===== src/rtl/xgmii_decoder.sv =====
`default_nettype none
// ============================================================================
// Module   : xgmii_decoder
// Function : 64b/66b receive decoder. Reassembles 66-bit blocks from two
//            32-bit halves, decodes them into two 32-bit XGMII words with
//            per-lane control flags, enforces start/data/terminate ordering
//            and flags decoding violations.
// Revision : 1.0 - initial release
// ============================================================================
module xgmii_decoder #(
    parameter int DATA_WIDTH = 32,
    parameter int CTRL_WIDTH = 4,
    parameter int HDR_WIDTH  = 2
) (
    input  logic                  i_clk,
    input  logic                  i_reset,
    input  logic [DATA_WIDTH-1:0] i_rx_data,
    input  logic [HDR_WIDTH-1:0]  i_rx_sync_hdr,
    input  logic                  i_rx_hdr_valid,
    input  logic                  i_rx_valid,
    output logic [DATA_WIDTH-1:0] o_xgmii_rxd,
    output logic [CTRL_WIDTH-1:0] o_xgmii_rxc,
    output logic                  o_xgmii_valid,
    output logic                  o_decode_err
);

    localparam logic [7:0] C_IDLE  = 8'h07;
    localparam logic [7:0] C_START = 8'hFB;
    localparam logic [7:0] C_TERM  = 8'hFD;
    localparam logic [7:0] C_ERROR = 8'hFE;
    localparam logic [7:0] C_SEQ   = 8'h9C;

    typedef enum logic [0:0] {HALF0 = 1'b0, HALF1 = 1'b1} asm_state_t;
    typedef enum logic [0:0] {IDLE = 1'b0, IN_FRAME = 1'b1} frame_state_t;

    asm_state_t   r_asm_state;
    frame_state_t r_frame;
    frame_state_t w_frame_nxt;

    logic [31:0] r_lo;
    logic [1:0]  r_hdr;

    logic [31:0] r_rxd;
    logic [3:0]  r_rxc;
    logic        r_valid;
    logic        r_err;
    logic [31:0] r_pend_rxd;
    logic [3:0]  r_pend_rxc;
    logic        r_pend_valid;

    logic        w_blk_done;
    logic        w_misalign;
    logic [63:0] w_payload;
    logic [63:0] w_shift;
    logic [7:0]  w_type;
    logic        w_term_hit;
    logic [2:0]  w_term_k;
    logic [63:0] w_rxd;
    logic [7:0]  w_rxc;
    logic        w_err;
    logic        w_bad;

    // A block completes on a second-half beat; a beat arriving out of
    // header order is a misalignment.
    assign w_blk_done = i_rx_valid && (r_asm_state == HALF1) && !i_rx_hdr_valid;
    assign w_misalign = i_rx_valid &&
                        (((r_asm_state == HALF0) && !i_rx_hdr_valid) ||
                         ((r_asm_state == HALF1) &&  i_rx_hdr_valid));

    assign w_payload = {i_rx_data, r_lo};
    assign w_shift   = w_payload >> 8;
    assign w_type    = w_payload[7:0];

    // Half assembler: latch the first half and header, restart on a stray header beat.
    always_ff @(posedge i_clk) begin
        if (i_reset) begin
            r_asm_state <= HALF0;
            r_lo        <= 32'h0;
            r_hdr       <= 2'b00;
        end else if (i_rx_valid) begin
            if (i_rx_hdr_valid) begin
                r_lo        <= i_rx_data;
                r_hdr       <= i_rx_sync_hdr;
                r_asm_state <= HALF1;
            end else begin
                r_asm_state <= HALF0;
            end
        end
    end

    // Map terminate block types to the lane holding /T/.
    always_comb begin
        w_term_hit = 1'b1;
        w_term_k   = 3'd0;
        case (w_type)
            8'h87:   w_term_k = 3'd0;
            8'h99:   w_term_k = 3'd1;
            8'hAA:   w_term_k = 3'd2;
            8'hB4:   w_term_k = 3'd3;
            8'hCC:   w_term_k = 3'd4;
            8'hD2:   w_term_k = 3'd5;
            8'hE1:   w_term_k = 3'd6;
            8'hFF:   w_term_k = 3'd7;
            default: w_term_hit = 1'b0;
        endcase
    end

    // Block decode and frame sequencing; any violation collapses to an error block.
    always_comb begin
        w_rxd       = {8{C_ERROR}};
        w_rxc       = 8'hFF;
        w_err       = 1'b0;
        w_bad       = 1'b0;
        w_frame_nxt = r_frame;
        case (r_hdr)
            2'b01: begin
                w_rxd = w_payload;
                w_rxc = 8'h00;
                if (r_frame == IDLE) w_bad = 1'b1;
            end
            2'b10: begin
                if (w_type == 8'h1E) begin
                    // Eight 7-bit control codes; only idle and error are legal.
                    for (int i = 0; i < 8; i++) begin
                        if (w_payload[8+7*i +: 7] == 7'h00) begin
                            w_rxd[8*i +: 8] = C_IDLE;
                        end else begin
                            w_rxd[8*i +: 8] = C_ERROR;
                            if (w_payload[8+7*i +: 7] != 7'h1E) w_err = 1'b1;
                        end
                    end
                    w_rxc = 8'hFF;
                    if (r_frame == IN_FRAME) w_bad = 1'b1;
                end else if (w_type == 8'h78) begin
                    w_rxd = {w_payload[63:8], C_START};
                    w_rxc = 8'h01;
                    if (r_frame == IN_FRAME) w_bad = 1'b1;
                    else                     w_frame_nxt = IN_FRAME;
                end else if (w_type == 8'h33) begin
                    w_rxd = {w_payload[63:40], C_START, {4{C_IDLE}}};
                    w_rxc = 8'h1F;
                    if (r_frame == IN_FRAME) w_bad = 1'b1;
                    else                     w_frame_nxt = IN_FRAME;
                end else if (w_type == 8'h4B) begin
                    w_rxd = {{4{C_IDLE}}, w_payload[31:8], C_SEQ};
                    w_rxc = 8'hF1;
                    if (r_frame == IN_FRAME) w_bad = 1'b1;
                end else if (w_term_hit) begin
                    // Data ahead of /T/ shifts down one lane past the type byte.
                    for (int j = 0; j < 8; j++) begin
                        if (j < int'(w_term_k)) begin
                            w_rxd[8*j +: 8] = w_shift[8*j +: 8];
                            w_rxc[j]        = 1'b0;
                        end else if (j == int'(w_term_k)) begin
                            w_rxd[8*j +: 8] = C_TERM;
                            w_rxc[j]        = 1'b1;
                        end else begin
                            w_rxd[8*j +: 8] = C_IDLE;
                            w_rxc[j]        = 1'b1;
                        end
                    end
                    if (r_frame == IN_FRAME) w_frame_nxt = IDLE;
                    else                     w_bad = 1'b1;
                end else begin
                    w_bad = 1'b1;
                end
            end
            default: w_bad = 1'b1;
        endcase
        if (w_bad) begin
            w_rxd       = {8{C_ERROR}};
            w_rxc       = 8'hFF;
            w_err       = 1'b1;
            w_frame_nxt = IDLE;
        end
    end

    // Output stage: emit the low word of a decoded block, queue the high word
    // for the next cycle, and advance the frame state.
    always_ff @(posedge i_clk) begin
        if (i_reset) begin
            r_rxd        <= {4{C_IDLE}};
            r_rxc        <= 4'hF;
            r_valid      <= 1'b0;
            r_err        <= 1'b0;
            r_pend_rxd   <= 32'h0;
            r_pend_rxc   <= 4'h0;
            r_pend_valid <= 1'b0;
            r_frame      <= IDLE;
        end else begin
            r_err <= w_misalign || (w_blk_done && w_err);
            if (w_blk_done) begin
                r_rxd        <= w_rxd[31:0];
                r_rxc        <= w_rxc[3:0];
                r_valid      <= 1'b1;
                r_pend_rxd   <= w_rxd[63:32];
                r_pend_rxc   <= w_rxc[7:4];
                r_pend_valid <= 1'b1;
                r_frame      <= w_frame_nxt;
            end else if (r_pend_valid) begin
                r_rxd        <= r_pend_rxd;
                r_rxc        <= r_pend_rxc;
                r_valid      <= 1'b1;
                r_pend_valid <= 1'b0;
            end else begin
                r_valid      <= 1'b0;
            end
        end
    end

    assign o_xgmii_rxd   = r_rxd;
    assign o_xgmii_rxc   = r_rxc;
    assign o_xgmii_valid = r_valid;
    assign o_decode_err  = r_err;

endmodule
`default_nettype wire


===== config.mk =====
export PLATFORM = asap7
export DESIGN_NAME = xgmii_decoder
export DESIGN_NICKNAME = d
export VERILOG_FILES = /design/src/rtl/xgmii_decoder.sv
export SDC_FILE = /design/constraint.sdc
export NUM_CORES = 1
export LEC_CHECK = 0
export ABC_AREA = 1
export ABC_CLOCK_PERIOD_IN_PS = 715
export BUFFER_PORTS_ARGS = -buffer_cell BUFx2_ASAP7_75t_R
export CORE_MARGIN = 1
export CORE_UTILIZATION = 55
export CORNER = BC
export CTS_BUF_LIST = BUFx8_ASAP7_75t_R
export DETAILED_ROUTE_END_ITERATION = 8
export PLACE_DENSITY = 0.76
export SLEW_MARGIN = 5
export SYNTH_ARGS = -nofsm -noshare
export SYNTH_HDL_FRONTEND = slang
export SYNTH_SLANG_ARGS = --single-unit

===== constraint.sdc =====
# times in ps, capacitances in fF
create_clock -name i_clk -period 715 [get_ports i_clk]
set_clock_uncertainty 15 [all_clocks]
set_input_delay 35.75 -clock i_clk [delete_from_list [all_inputs] [get_ports i_clk]]
set_output_delay 35.75 -clock i_clk [all_outputs]
set_load 2 [all_outputs]

# [After elaboration in Yosys (flattened, before gate mapping)]
# Cells that the tools add are included.
[totals] out_inout_bits=38 word_cells=166 ff_bits=111 inputBits=38
[op_classes] n_reduce_logical=24 mux=92 bitwise_logic=1 eq_ne=31 order_cmp=7
[ops] operator="two-way mux 64 bit" n=6
[ops] operator="two-way mux 8 bit" n=27
[ops] operator="case mux 64 bit (2 select lines)" n=1
[ops] operator="== test 8 bit (second input constant)" n=8
[ops] operator="two-way mux 32 bit" n=2
[ops] operator="logical NOT 7 bit" n=8
[ops] operator="!= test 7 x 5 -> 1 bit (second input constant)" n=8
[ops] operator="two-way mux 1 bit" n=49
[ops] operator="case mux 3 bit (7 select lines)" n=1
[ops] operator="== test 8 x 7 -> 1 bit (second input constant)" n=2
[ops] operator="case mux 8 bit (2 select lines)" n=1
[ops] operator="two-way mux 7 bit" n=2
[ops] operator="== test 3 bit (first input constant)" n=4
[ops] operator="< comparator 3 bit (first input constant)" n=3
[ops] operator="== test 8 x 5 -> 1 bit (second input constant)" n=1
[ops] operator="== test 8 x 6 -> 1 bit (second input constant)" n=1
[ops] operator="two-way mux 4 bit" n=2
[ops] operator="OR reduction 8 bit" n=1
[ops] operator="== test 2 x 3 -> 1 bit (first input constant)" n=2
[ops] operator="logical AND 1 bit" n=6
[ops] operator="< comparator 1 x 3 -> 1 bit (first input constant)" n=2
[ops] operator="< comparator 2 x 3 -> 1 bit (first input constant)" n=2
[ops] operator="AND reduction 5 bit" n=1
[ops] operator="!= test 4 bit (second input constant)" n=1
[ops] operator="other kinds (12)" n=14

# [Logic depth before layout (Yosys ltp)]
# Gate-level depths: netlist (run 1).
[depth] word_depth=26 ltp_mapped=15 mapped_depth_nobuf=13

# [Least setup slack after synthesis (run 1)]
# OpenSTA, ideal clock, no wires.
[synth_path] path_type="register -> register" startpoint="register r_lo[1]" endpoint="register r_rxd[16], in the netlist o_xgmii_rxd[16]" path_stages_with_launch=14 t_required_ps=684.6 path_slack_ps=418.5 period_less_slack_ps=296.5 setup_ps=15.4 t_arrival_ps=266.0 path_buffers=2 path_cell_list="DFFHQNx1 > BUFx3 > INVx1 > NOR2x1 > NAND2x1 > OAI22x1 > NOR2x2 > NAND2x2 > INVx2 > AOI21x1 > OAI21x1 > BUFx3 > AO21x1 > AOI21x1"
[synth_between] elab_chain_len=12 elab_cells_between_ends=31 cone_classes="order compare: 1; eq/ne: 12; mux: 17; reduce/logical: 1"
[synth_lines] item="start, declared" line_no="40" rtl="logic [31:0] r_lo;"
[synth_lines] item="start signal, assigned" line_no="82" rtl="r_lo <= i_rx_data;"
[synth_lines] item="== test 8 bit" line_no="95" rtl="case (w_type)"
[synth_lines] item="case mux 3 bit (7 select lines)" line_no="95"
[synth_lines] item="< comparator 2 x 3 -> 1 bit" line_no="151" rtl="if (j < int'(w_term_k)) begin"
[synth_lines] item="two-way mux 8 bit" line_no="151"
[synth_lines] item="two-way mux 64 bit" line_no="148" rtl="end else if (w_term_hit) begin"
[synth_lines] item="two-way mux 64 bit" line_no="144" rtl="end else if (w_type == 8'h4B) begin"
[synth_lines] item="two-way mux 64 bit" line_no="139" rtl="end else if (w_type == 8'h33) begin"
[synth_lines] item="two-way mux 64 bit" line_no="134" rtl="end else if (w_type == 8'h78) begin"
[synth_lines] item="two-way mux 64 bit" line_no="122" rtl="if (w_type == 8'h1E) begin"
[synth_lines] item="case mux 64 bit (2 select lines)" line_no="115" rtl="case (r_hdr)"
[synth_lines] item="two-way mux 64 bit (*)" line_no="170" rtl="if (w_bad) begin"
[synth_lines] item="two-way mux 32 bit (*)" line_no="192" rtl="if (w_blk_done) begin"
[synth_lines] item="end signal, assigned" line_no="182" rtl="r_rxd <= {4{C_IDLE}};"
[synth_lines] item="end signal, assigned" line_no="193" rtl="r_rxd <= w_rxd[31:0];"
[synth_lines] item="end signal, assigned" line_no="201" rtl="r_rxd <= r_pend_rxd;"
[synth_lines] item="end, declared" line_no="43" rtl="logic [31:0] r_rxd;"
# Mark *: on every way between the ends. The rest lies on a longest branch, timed or not.
# A chain may end at the register's enable or synchronous reset.

# [Worst setup path in the final report (run 1)]
[layout_path] startpoint="register r_lo[1]" endpoint="register r_rxd[26], in the netlist o_xgmii_rxd[26]"
# Same word-level chain as after synthesis.

==> impl_metrics.ini, run 1 <==
[status]
status = finished, final reports clean

[timing]
min_period_over_period_pct = 64.1
drv_slew = 0
setup_viol_count_final = 0
holdWs_ps = 0.146
worstMarginPinSlew_ps = 238
fmax_ghz = 2.18
maxSlewHeadroom_pct = 25.5
hold_violations = 0
tns_ps = 0
fin_crit_ps = 458
rsz0062_at_grt = no

[power]
p_switching_mw = 0.152
clkPwrFrac_pct = 29.5
p_int_mw = 0.344
p_leak_nw = 76.6
totalPowerFinal_mw = 0.496
switching_share_pct = 30.6
irDropWorstVdd_mv = 1.35
p_per_area_mw_per_mm2 = 4190
p_comb_share_pct = 18.5
p_seq_share_pct = 51.9

[floorplan]
die_y_um = 16.2
start_util_pct = 55.9
io_pins = 76
rows = 52
fp.coreArea_um2 = 199
die_x_um = 16.2
die_area_um2 = 263

[drt]
drt-pass1-iter-count = 4
avgRoutedWirePerCell_um = 2.57
final_antenna_net_count = 0
wl_m2_um = 1010
dr_wl_m3_um = 1410
num_vias = 9076
vias_per_cell = 8.01
drt-initial-drc-count = 159
drc = 0
m4_wirelength_um = 404
wl_um = 2910

[setup_path]
worstSetupEndpointType = flip-flop
crit_arrival_ps = 480
crit_buf_inv = 3
crit_path_start_kind = flip-flop
ff2ff_setup_slack_ps = 257
crit_path_max_fanout = 29
critical_path.top_delay_family = compound AO/OA/AOI/OAI gates
cp.required_ps = 736
crit_type = reg -> reg
r2r_end = o_xgmii_rxd[26]
path_cells = INVx1, NOR2x1, NAND2x1, OAI22x1, NOR2x2, NAND2x2, INVx2, AOI21x1, OAI21x1, INVx2, AO21x1, NAND2x1
worst_path_max_delay_cell = INVx2
reg2reg_depth = 12
critPathMaxStageDelay_ps = 80
timing.rr.start = r_lo[1]

[cts]
clk_latency_ps = 45
cts_tree = done
clockBufferDepth = 2
clock-sinks = 111
cts.reportedPaths.clkPinSlew_ps = 16
cts_made_buffers = 9
root_buffer = BUFx8
h-tree-depth = 3

[synthesis]
synthesis.nets = 1023
ys_warn_count = 1
yosysSeqAreaShare_pct = 29.1
synthAdderAreaFrac_pct = 0
synth_area_um2 = 111
syn_avg_cell_area_um2 = 0.113
synthXorXnorAreaFrac_pct = 0
synth_comb_area_leader = compound AO/OA/AOI/OAI gates
synthSimpleGateAreaFrac_pct = 25.3
synthCells = 985
yosysUniqueCellTypes = 32
ys_ff_latch = 111
synth_compound_area_share_pct = 36.5

[grt]
grt.overflow.total = 0
grt_use_total_pct = 13.2
first_global_vias = 7691
grt_max_degree = 70
grt_pass1_wl_um = 4300

[final_layout]
final_nets = 1063
finish.instance_area_um2 = 118
area.growth.synth_to_final_pct = 6.31
drive_gt1_share_pct = 21.1
diodes = 0

[hold_path]
min_path_cells = 2
hold_class = in -> reg
min_from = i_rx_data[31]
holdPathEnd = r_lo[31]

[placement]
dpl_cell_area_um2 = 116
hpwl_um = 2210
port_buffers = 75
place_congestion = 0.662

[job]
drv_cap = 0
## worst register-to-register path: stages, from the launching register on
cell	delay, ps
DFFHQNx1	57
INVx1	20
NOR2x1	14
NAND2x1	19
OAI22x1	30
NOR2x2	25
NAND2x2	29
INVx2	23
AOI21x1	19
OAI21x1	64
INVx2	82
AO21x1	45
NAND2x1	8
## worst max path at each step
stage / end / depth (start not counted) / slack [ps] / startpoint
after global placement: o_xgmii_rxd[26] / 12 / 271 / r_lo[1]
after CTS: o_xgmii_rxd[26] / 12 / 269 / r_lo[1]
after floorplan: o_xgmii_rxd[16] / 13 / 419 / r_lo[1]
after detailed placement: o_xgmii_rxd[26] / 12 / 267 / r_lo[1]
final: o_xgmii_rxd[26] / 12 / 257 / r_lo[1]
after global routing: o_xgmii_rxd[26] / 12 / 251 / r_lo[1]
## stage by stage
step / instances / util (%) / setup WS [ps]
floorplan: 985 / - / 419
global placement: 1110 / 58.1 / 271
detailed placement: 1110 / 58.1 / 267
CTS: 1132 / 59.4 / 269
global route: 1133 / 59.4 / 251
finish: 1133 / 59.4 / 257
## cell type report
class	instances	area (µm²)
Fill cell	1124	81.0
Inverter	129	5.67
Tap cell	104	3.03
Multi-Input combinational cell	687	68.9
Sequential cell	111	32.4
Clock inverter	6	0.467
Clock buffer	9	1.57
Timing Repair Buffer	87	6.40
## metal layers
layer	GRT usage, %	up-vias
M7	0	-
M4	3.74	125
M2	30.9	4766
M3	26.6	812
M5	2.78	2
M1	-	3371
M6	0	0
## layout by cell type, fill, tap and decap left out, types with 3 or more instances in the layout
cell      instances
NAND2x1         151
INVx1           128
AO21x1          128
DFFHQNx1        111
BUFx2            83
NOR2x1           80
AOI21x1          75
OAI21x1          63
OA21x2           41
OA211x2          34
AND2x2           25
AND3x1           19
OAI22x1          11
AOI22x1           9
BUFx8             9
OR4x1             7
AO32x1            7
AND4x1            7
OR2x2             5
AOI221x1          5
NAND2x2           4
BUFx3             4
NAND3x1           3
NOR2x2            3
INVx2             3
## registers in the layout, indices dropped and copies added, names as in the netlist
signal / count
r_lo: 32
o_xgmii_valid: 1
o_xgmii_rxd: 32
r_asm_state: 1
r_hdr: 2
o_xgmii_rxc: 4
r_pend_rxd: 32
r_pend_valid: 1
o_decode_err: 1
r_pend_rxc: 4
r_frame: 1
## synth_stat cells
cell      instances  share of area (%)
AND2x2           25                2.0
AND3x1           19                1.5
AND4x1            7               0.64
AND5x1            2               0.21
AO21x1          128                 10
AO221x1           1               0.13
AO32x1            7               0.73
AOI21x1          75                7.9
AOI221x1          5               0.92
AOI22x1           9                1.2
BUFx2            45                2.9
BUFx3            11               0.86
BUFx4f            1               0.10
BUFx6f            1               0.13
DFFHQNx1        111                 29
INVx1           127                5.0
INVx2             2               0.10
NAND2x1         152                 12
NAND2x2           3               0.39
NAND3x1           3               0.43
NOR2x1           80                6.3
NOR2x2            3               0.39
NOR3x1            2               0.29
OA211x2          34                3.6
OA21x2           41                3.8
OA22x2            2               0.26
OAI21x1          63                6.6
OAI22x1          11                1.4
OR2x2             5               0.39
OR3x1             2               0.16
OR4x1             7               0.64
OR5x1             1               0.10
## power by group through the flow
| stage | clock [mW] | sequential (mW) | combinational (mW) |
|---|---|---|---|
| 6_report | 0.146 | 0.258 | 0.0919 |
| 5_1_grt | 0.152 | 0.258 | 0.0946 |
| 4_1_cts | 0.146 | 0.257 | 0.0905 |
| 3_5_place_dp | 0 | 0.265 | 0.0894 |
| 3_3_place_gp | 0 | 0.265 | 0.0892 |
| 2_1_floorplan | 0 | 0.260 | 0.0739 |
## cells by family (layout without fill, tap and decap cells)
kind of cell / after synthesis / in the layout
AO/OA/AOI/OAI: 376 / 376
flip-flops: 111 / 111
buffers and inverters: 187 / 231
AND/OR/NAND/NOR: 311 / 311
## repair_timing
action | CTS | global route
endpoints found under the hold margin | 7 | 1
setup buffers | 0 | 0
hold buffers | 7 | 1
resized for setup | 0 | 0
(Power assumes the default switching activity.)
==> inputs of run 2 (changes only) <==
--- a/config.mk
+++ b/config.mk
@@ -6,7 +6,7 @@
 export NUM_CORES = 1
 export LEC_CHECK = 0
 export ABC_AREA = 1
-export ABC_CLOCK_PERIOD_IN_PS = 715
+export ABC_CLOCK_PERIOD_IN_PS = 445
 export BUFFER_PORTS_ARGS = -buffer_cell BUFx2_ASAP7_75t_R
 export CORE_MARGIN = 1
 export CORE_UTILIZATION = 55
==> constraint.sdc (replaced) <==
# times in ps, capacitances in fF
create_clock -name i_clk -period 445 [get_ports i_clk]
set_clock_uncertainty 15 [all_clocks]
set_input_delay 22.25 -clock i_clk [delete_from_list [all_inputs] [get_ports i_clk]]
set_output_delay 22.25 -clock i_clk [all_outputs]
set_load 2 [all_outputs]
==> impl_metrics.ini, run 2 (synthesis results as in run 1) <==
[setup_path]
worstSetupEndpointType = flip-flop
crit_buf_inv = 3
path_cells = INVx1, NOR2x1, NAND2x1, OAI22x1, NOR2x2, NAND2x2, INVx2, AOI21x1, OAI21x1, BUFx3, NOR2x1, AOI21x1
crit_arrival_ps = 409
critical_path.top_delay_family = simple AND/OR/NAND/NOR gates
critPathMaxStageDelay_ps = 57
timing.rr.start = r_lo[1]
reg2reg_depth = 12
crit_path_max_fanout = 32
cp.required_ps = 464
crit_path_start_kind = flip-flop
worst_path_max_delay_cell = DFFHQNx1
crit_type = reg -> reg
critical_path_depth = 12
setup.worst_path.start = r_lo[1]

[floorplan]
start_util_pct = 55.9
die_area_um2 = 263
die_y_um = 16.2
die_x_um = 16.2
rows = 52
fp.coreArea_um2 = 199
io_pins = 76

[power]
p_comb_share_pct = 18.8
p_switching_mw = 0.256
switching_share_pct = 30.9
irDropWorstVdd_mv = 2.39
p_int_mw = 0.572
p_seq_share_pct = 49.8
clkPwrFrac_pct = 31.3
p_per_area_mw_per_mm2 = 6710
p_leak_nw = 80.2

[grt]
first_global_vias = 8082
grt_max_degree = 70
grt_use_total_pct = 13.3
grt_pass1_wl_um = 4360
grt.overflow.total = 0

[hold_path]
min_from = i_rx_data[16]
hold_class = in -> reg
min_path_cells = 3

[timing]
fin_crit_ps = 390
setup_viol_count_final = 0
min_period_over_period_pct = 87.7
rsz0062_at_grt = no
drv_slew = 0
fmax_ghz = 2.56
worstMarginPinSlew_ps = 133
tns_ps = 0
hold_violations = 0
maxSlewHeadroom_pct = 58.4

[cts]
cts_made_buffers = 9
clockBufferDepth = 2
holdBufCountCts = 55
clk_latency_ps = 46
cts.reportedPaths.clkPinSlew_ps = 18
root_buffer = BUFx8
cts_tree = done
clock-sinks = 111
postCtsSetupBuffers = 0
h-tree-depth = 3
postCtsResizedCells = 0

[final_layout]
area.growth.synth_to_final_pct = 10.8
finish.instance_area_um2 = 123
diodes = 0
drive_gt1_share_pct = 25.4
final_cell_mix = NAND2x1, BUFx2, AO21x1
final_nets = 1120
fin_util_pct = 61.9
mostFrequentLayoutCell = NAND2x1

[drt]
drt-initial-drc-count = 169
final_antenna_net_count = 0
num_vias = 9179
drt-pass1-iter-count = 4
vias_per_cell = 7.71
wl_um = 2920
avgRoutedWirePerCell_um = 2.45
drc = 0

[placement]
hpwl_um = 2200
dpl_cell_area_um2 = 117
place_congestion = 0.645
port_buffers = 75

[status]
status = finished, final reports clean

[job]
drv_cap = 0
## run 2: final timing paths
path | slack [ps] | to
min reg2reg | 20 | o_xgmii_rxd[22]
max | 55 | r_pend_rxd[31]
min | 1 | r_lo[16]
max reg2reg | 55 | r_pend_rxd[31]
## run 2: power groups by stage
stage	clock network, mW	logic, mW	registers (mW)
6_report	0.259	0.156	0.413
5_1_grt	0.270	0.161	0.413
4_1_cts	0.258	0.153	0.413
3_5_place_dp	0	0.142	0.426
3_3_place_gp	0	0.142	0.426
2_1_floorplan	0	0.119	0.418
## run 2: worst register-to-register path: cells and delay by family, from the launching register on
family / cells / stage delay, ps
and+or+nand+nor: 5 / 141
buffers and inverters: 3 / 89
AOI/OAI and AO/OA: 4 / 79
DFF: 1 / 57
## run 2: layout make-up
type | instances | area [µm²]
fillers | 1127 | 75.9
multi-input cells | 687 | 68.9
flip-flops and latches | 111 | 32.4
repair buffers | 144 | 10.7
inverters | 129 | 5.67
well taps | 104 | 3.03
clock buffers | 10 | 1.75
clock inverters | 6 | 0.991
## run 2: through the flow
step	setup slack [ps]	hold slack (ps)	power [mW]	cells
after floorplan	149	12.9	0.537	985
after global placement	72.7	19.8	0.568	1119
after detailed placement	64.7	20.5	0.568	1119
after CTS	66.3	0.0632	0.825	1190
after global routing	47.1	0.149	0.844	1191
final	54.6	1.30	0.828	1191
## run 2: layer usage
metal / vias to the layer above / track usage (%) / wire length, µm
M5: 2 / 3.91 / 115
M2: 4834 / 30.3 / 1010
M1: 3486 / - / -
M4: 107 / 3.71 / 387
M3: 750 / 26.9 / 1410
M7: - / 0 / 0
M6: 0 / 0 / 1
==> inputs of run 3 (changes only) <==
--- a/config.mk
+++ b/config.mk
@@ -6,14 +6,14 @@
 export NUM_CORES = 1
 export LEC_CHECK = 0
 export ABC_AREA = 1
-export ABC_CLOCK_PERIOD_IN_PS = 445
+export ABC_CLOCK_PERIOD_IN_PS = 470
 export BUFFER_PORTS_ARGS = -buffer_cell BUFx2_ASAP7_75t_R
 export CORE_MARGIN = 1
-export CORE_UTILIZATION = 55
+export CORE_UTILIZATION = 50
 export CORNER = BC
 export CTS_BUF_LIST = BUFx8_ASAP7_75t_R
 export DETAILED_ROUTE_END_ITERATION = 8
-export PLACE_DENSITY = 0.76
+export PLACE_DENSITY = 0.71
 export SLEW_MARGIN = 5
 export SYNTH_ARGS = -nofsm -noshare
 export SYNTH_HDL_FRONTEND = slang
==> constraint.sdc (replaced) <==
# times in ps, capacitances in fF
create_clock -name i_clk -period 470 [get_ports i_clk]
set_clock_uncertainty 15 [all_clocks]
set_input_delay 23.5 -clock i_clk [delete_from_list [all_inputs] [get_ports i_clk]]
set_output_delay 23.5 -clock i_clk [all_outputs]
set_load 2 [all_outputs]
==> impl_metrics.ini, run 3 (synthesis results as in run 1) <==
[timing]
maxSlewHeadroom_pct = 48.3
tns_ps = 0
fmax_ghz = 2.51
holdWs_ps = 1.23
fin_crit_ps = 399
setup_viol_count_final = 0
rsz0062_at_grt = no
hold_violations = 0
drv_slew = 0
min_period_over_period_pct = 84.9
worstMarginPinSlew_ps = 165

[hold_path]
hold_class = in -> reg
holdPathEnd = r_lo[16]
min_from = i_rx_data[16]
min_path_cells = 3

[drt]
wl_m2_um = 1100
drt-pass1-iter-count = 3
avgRoutedWirePerCell_um = 2.50
num_vias = 9184
drc = 0
wl_um = 2960
vias_per_cell = 7.76
drt-initial-drc-count = 228
dr_wl_m3_um = 1390
final_antenna_net_count = 0
m4_wirelength_um = 383

[floorplan]
die_y_um = 16.9
io_pins = 76
die_x_um = 16.9
fp.coreArea_um2 = 217
die_area_um2 = 286
start_util_pct = 51.4
rows = 54

[placement]
port_buffers = 75
hpwl_um = 2280
place_congestion = 0.679

[setup_path]
worst_path_max_delay_cell = DFFHQNx1
timing.rr.start = r_lo[1]
r2r_end = r_pend_rxd[30]
crit_type = reg -> reg
reg2reg_depth = 12
cp.required_ps = 487
crit_path_max_fanout = 32
crit_buf_inv = 3
worstSetupEndpointType = flip-flop
crit_arrival_ps = 416
critPathMaxStageDelay_ps = 57
crit_path_start_kind = flip-flop
ff2ff_setup_slack_ps = 71
critical_path.top_delay_family = simple AND/OR/NAND/NOR gates
critical_path_depth = 12
path_cells = INVx1, NOR2x1, NAND2x1, OAI22x1, NOR2x2, NAND2x2, INVx2, AOI21x1, OAI21x1, BUFx3, NOR2x1, AOI21x1

[final_layout]
area.growth.synth_to_final_pct = 10.1
regArea_um2 = 32.4
diodes = 0
multi_input_area_um2 = 68.9
mostFrequentLayoutCell = NAND2x1
n_fill_cell = 1224
final_cell_mix = NAND2x1, AO21x1, INVx1
drive_gt1_share_pct = 24.6
final_nets = 1109

[grt]
grt_max_degree = 37
grt_pass1_wl_um = 4450
grt.overflow.total = 0
grt_use_total_pct = 12.5
first_global_vias = 8017

[cts]
cts_tree = done
cts_made_buffers = 9
cts.reportedPaths.clkPinSlew_ps = 18
clockBufferDepth = 2
postCtsSetupBuffers = 0
postCtsResizedCells = 0
root_buffer = BUFx8
clk_latency_ps = 44
clock-sinks = 111
h-tree-depth = 3

[status]
status = finished, final reports clean

[job]
drv_cap = 0

[power]
irDropWorstVdd_mv = 2.26
p_leak_nw = 79.4
p_per_area_mw_per_mm2 = 6320
[run 3: power breakdown]
group	switching, mW	internal [mW]	total [mW]
clock network	0.132	0.105	0.237
registers	0.0182	0.373	0.391
logic	0.0850	0.0612	0.146
[run 3: worst min-delay path, stage by stage]
cell and delay, ps:
BUFx2 10, BUFx2 16, OA211x2 22
[run 3: worst max-delay path by stage]
| stage | startpoint | endpoint | slack [ps] |
|---|---|---|---|
| 6_report | r_lo[1] | r_pend_rxd[30] | 71 |
| 5_1_grt | r_lo[1] | r_pend_rxd[30] | 59 |
| 4_1_cts | r_lo[1] | r_pend_rxd[30] | 89 |
| 2_1_floorplan | r_lo[1] | o_xgmii_rxd[16] | 174 |
| 3_3_place_gp | r_lo[1] | r_pend_rxd[27] | 98 |
| 3_5_place_dp | r_lo[1] | r_pend_rxd[30] | 90 |
[run 3: layout make-up]
class,instances,share of cell area [%]
Clock buffer,10,1.43
Clock inverter,5,0.737
Inverter,129,4.63
Multi-Input combinational cell,687,56.2
Sequential cell,111,26.4
Tap cell,108,2.57
Timing Repair Buffer,133,8.04
[run 3: through the flow]
step	cells	utilization, %	area (µm²)	setup WS, ps	total power [mW]
finish	1183	56.6	123	71.0	0.775
floorplan	985	-	111	174	0.509
global route	1183	56.6	123	58.7	0.791
CTS	1181	56.6	122	89.0	0.774
detailed placement	1121	53.8	117	90.4	0.539
global placement	1121	53.8	117	98.3	0.539
[run 3: routing by layer]
metal | vias to the layer above | GRT usage, % | part of all wire [%]
M7 | - | 0 | 0
M4 | 70 | 3.09 | 13
M2 | 4919 | 30.7 | 37
M3 | 732 | 24.2 | 47
M5 | 0 | 3.07 | 2.8
M1 | 3463 | - | -
M6 | 0 | 0 | 0
[run 3: what timing repair did]
action                                  in CTS  in global routing
hold buffers                                45                  2
hold endpoints to repair                    55                  2
endpoints found under the setup margin       0                  0
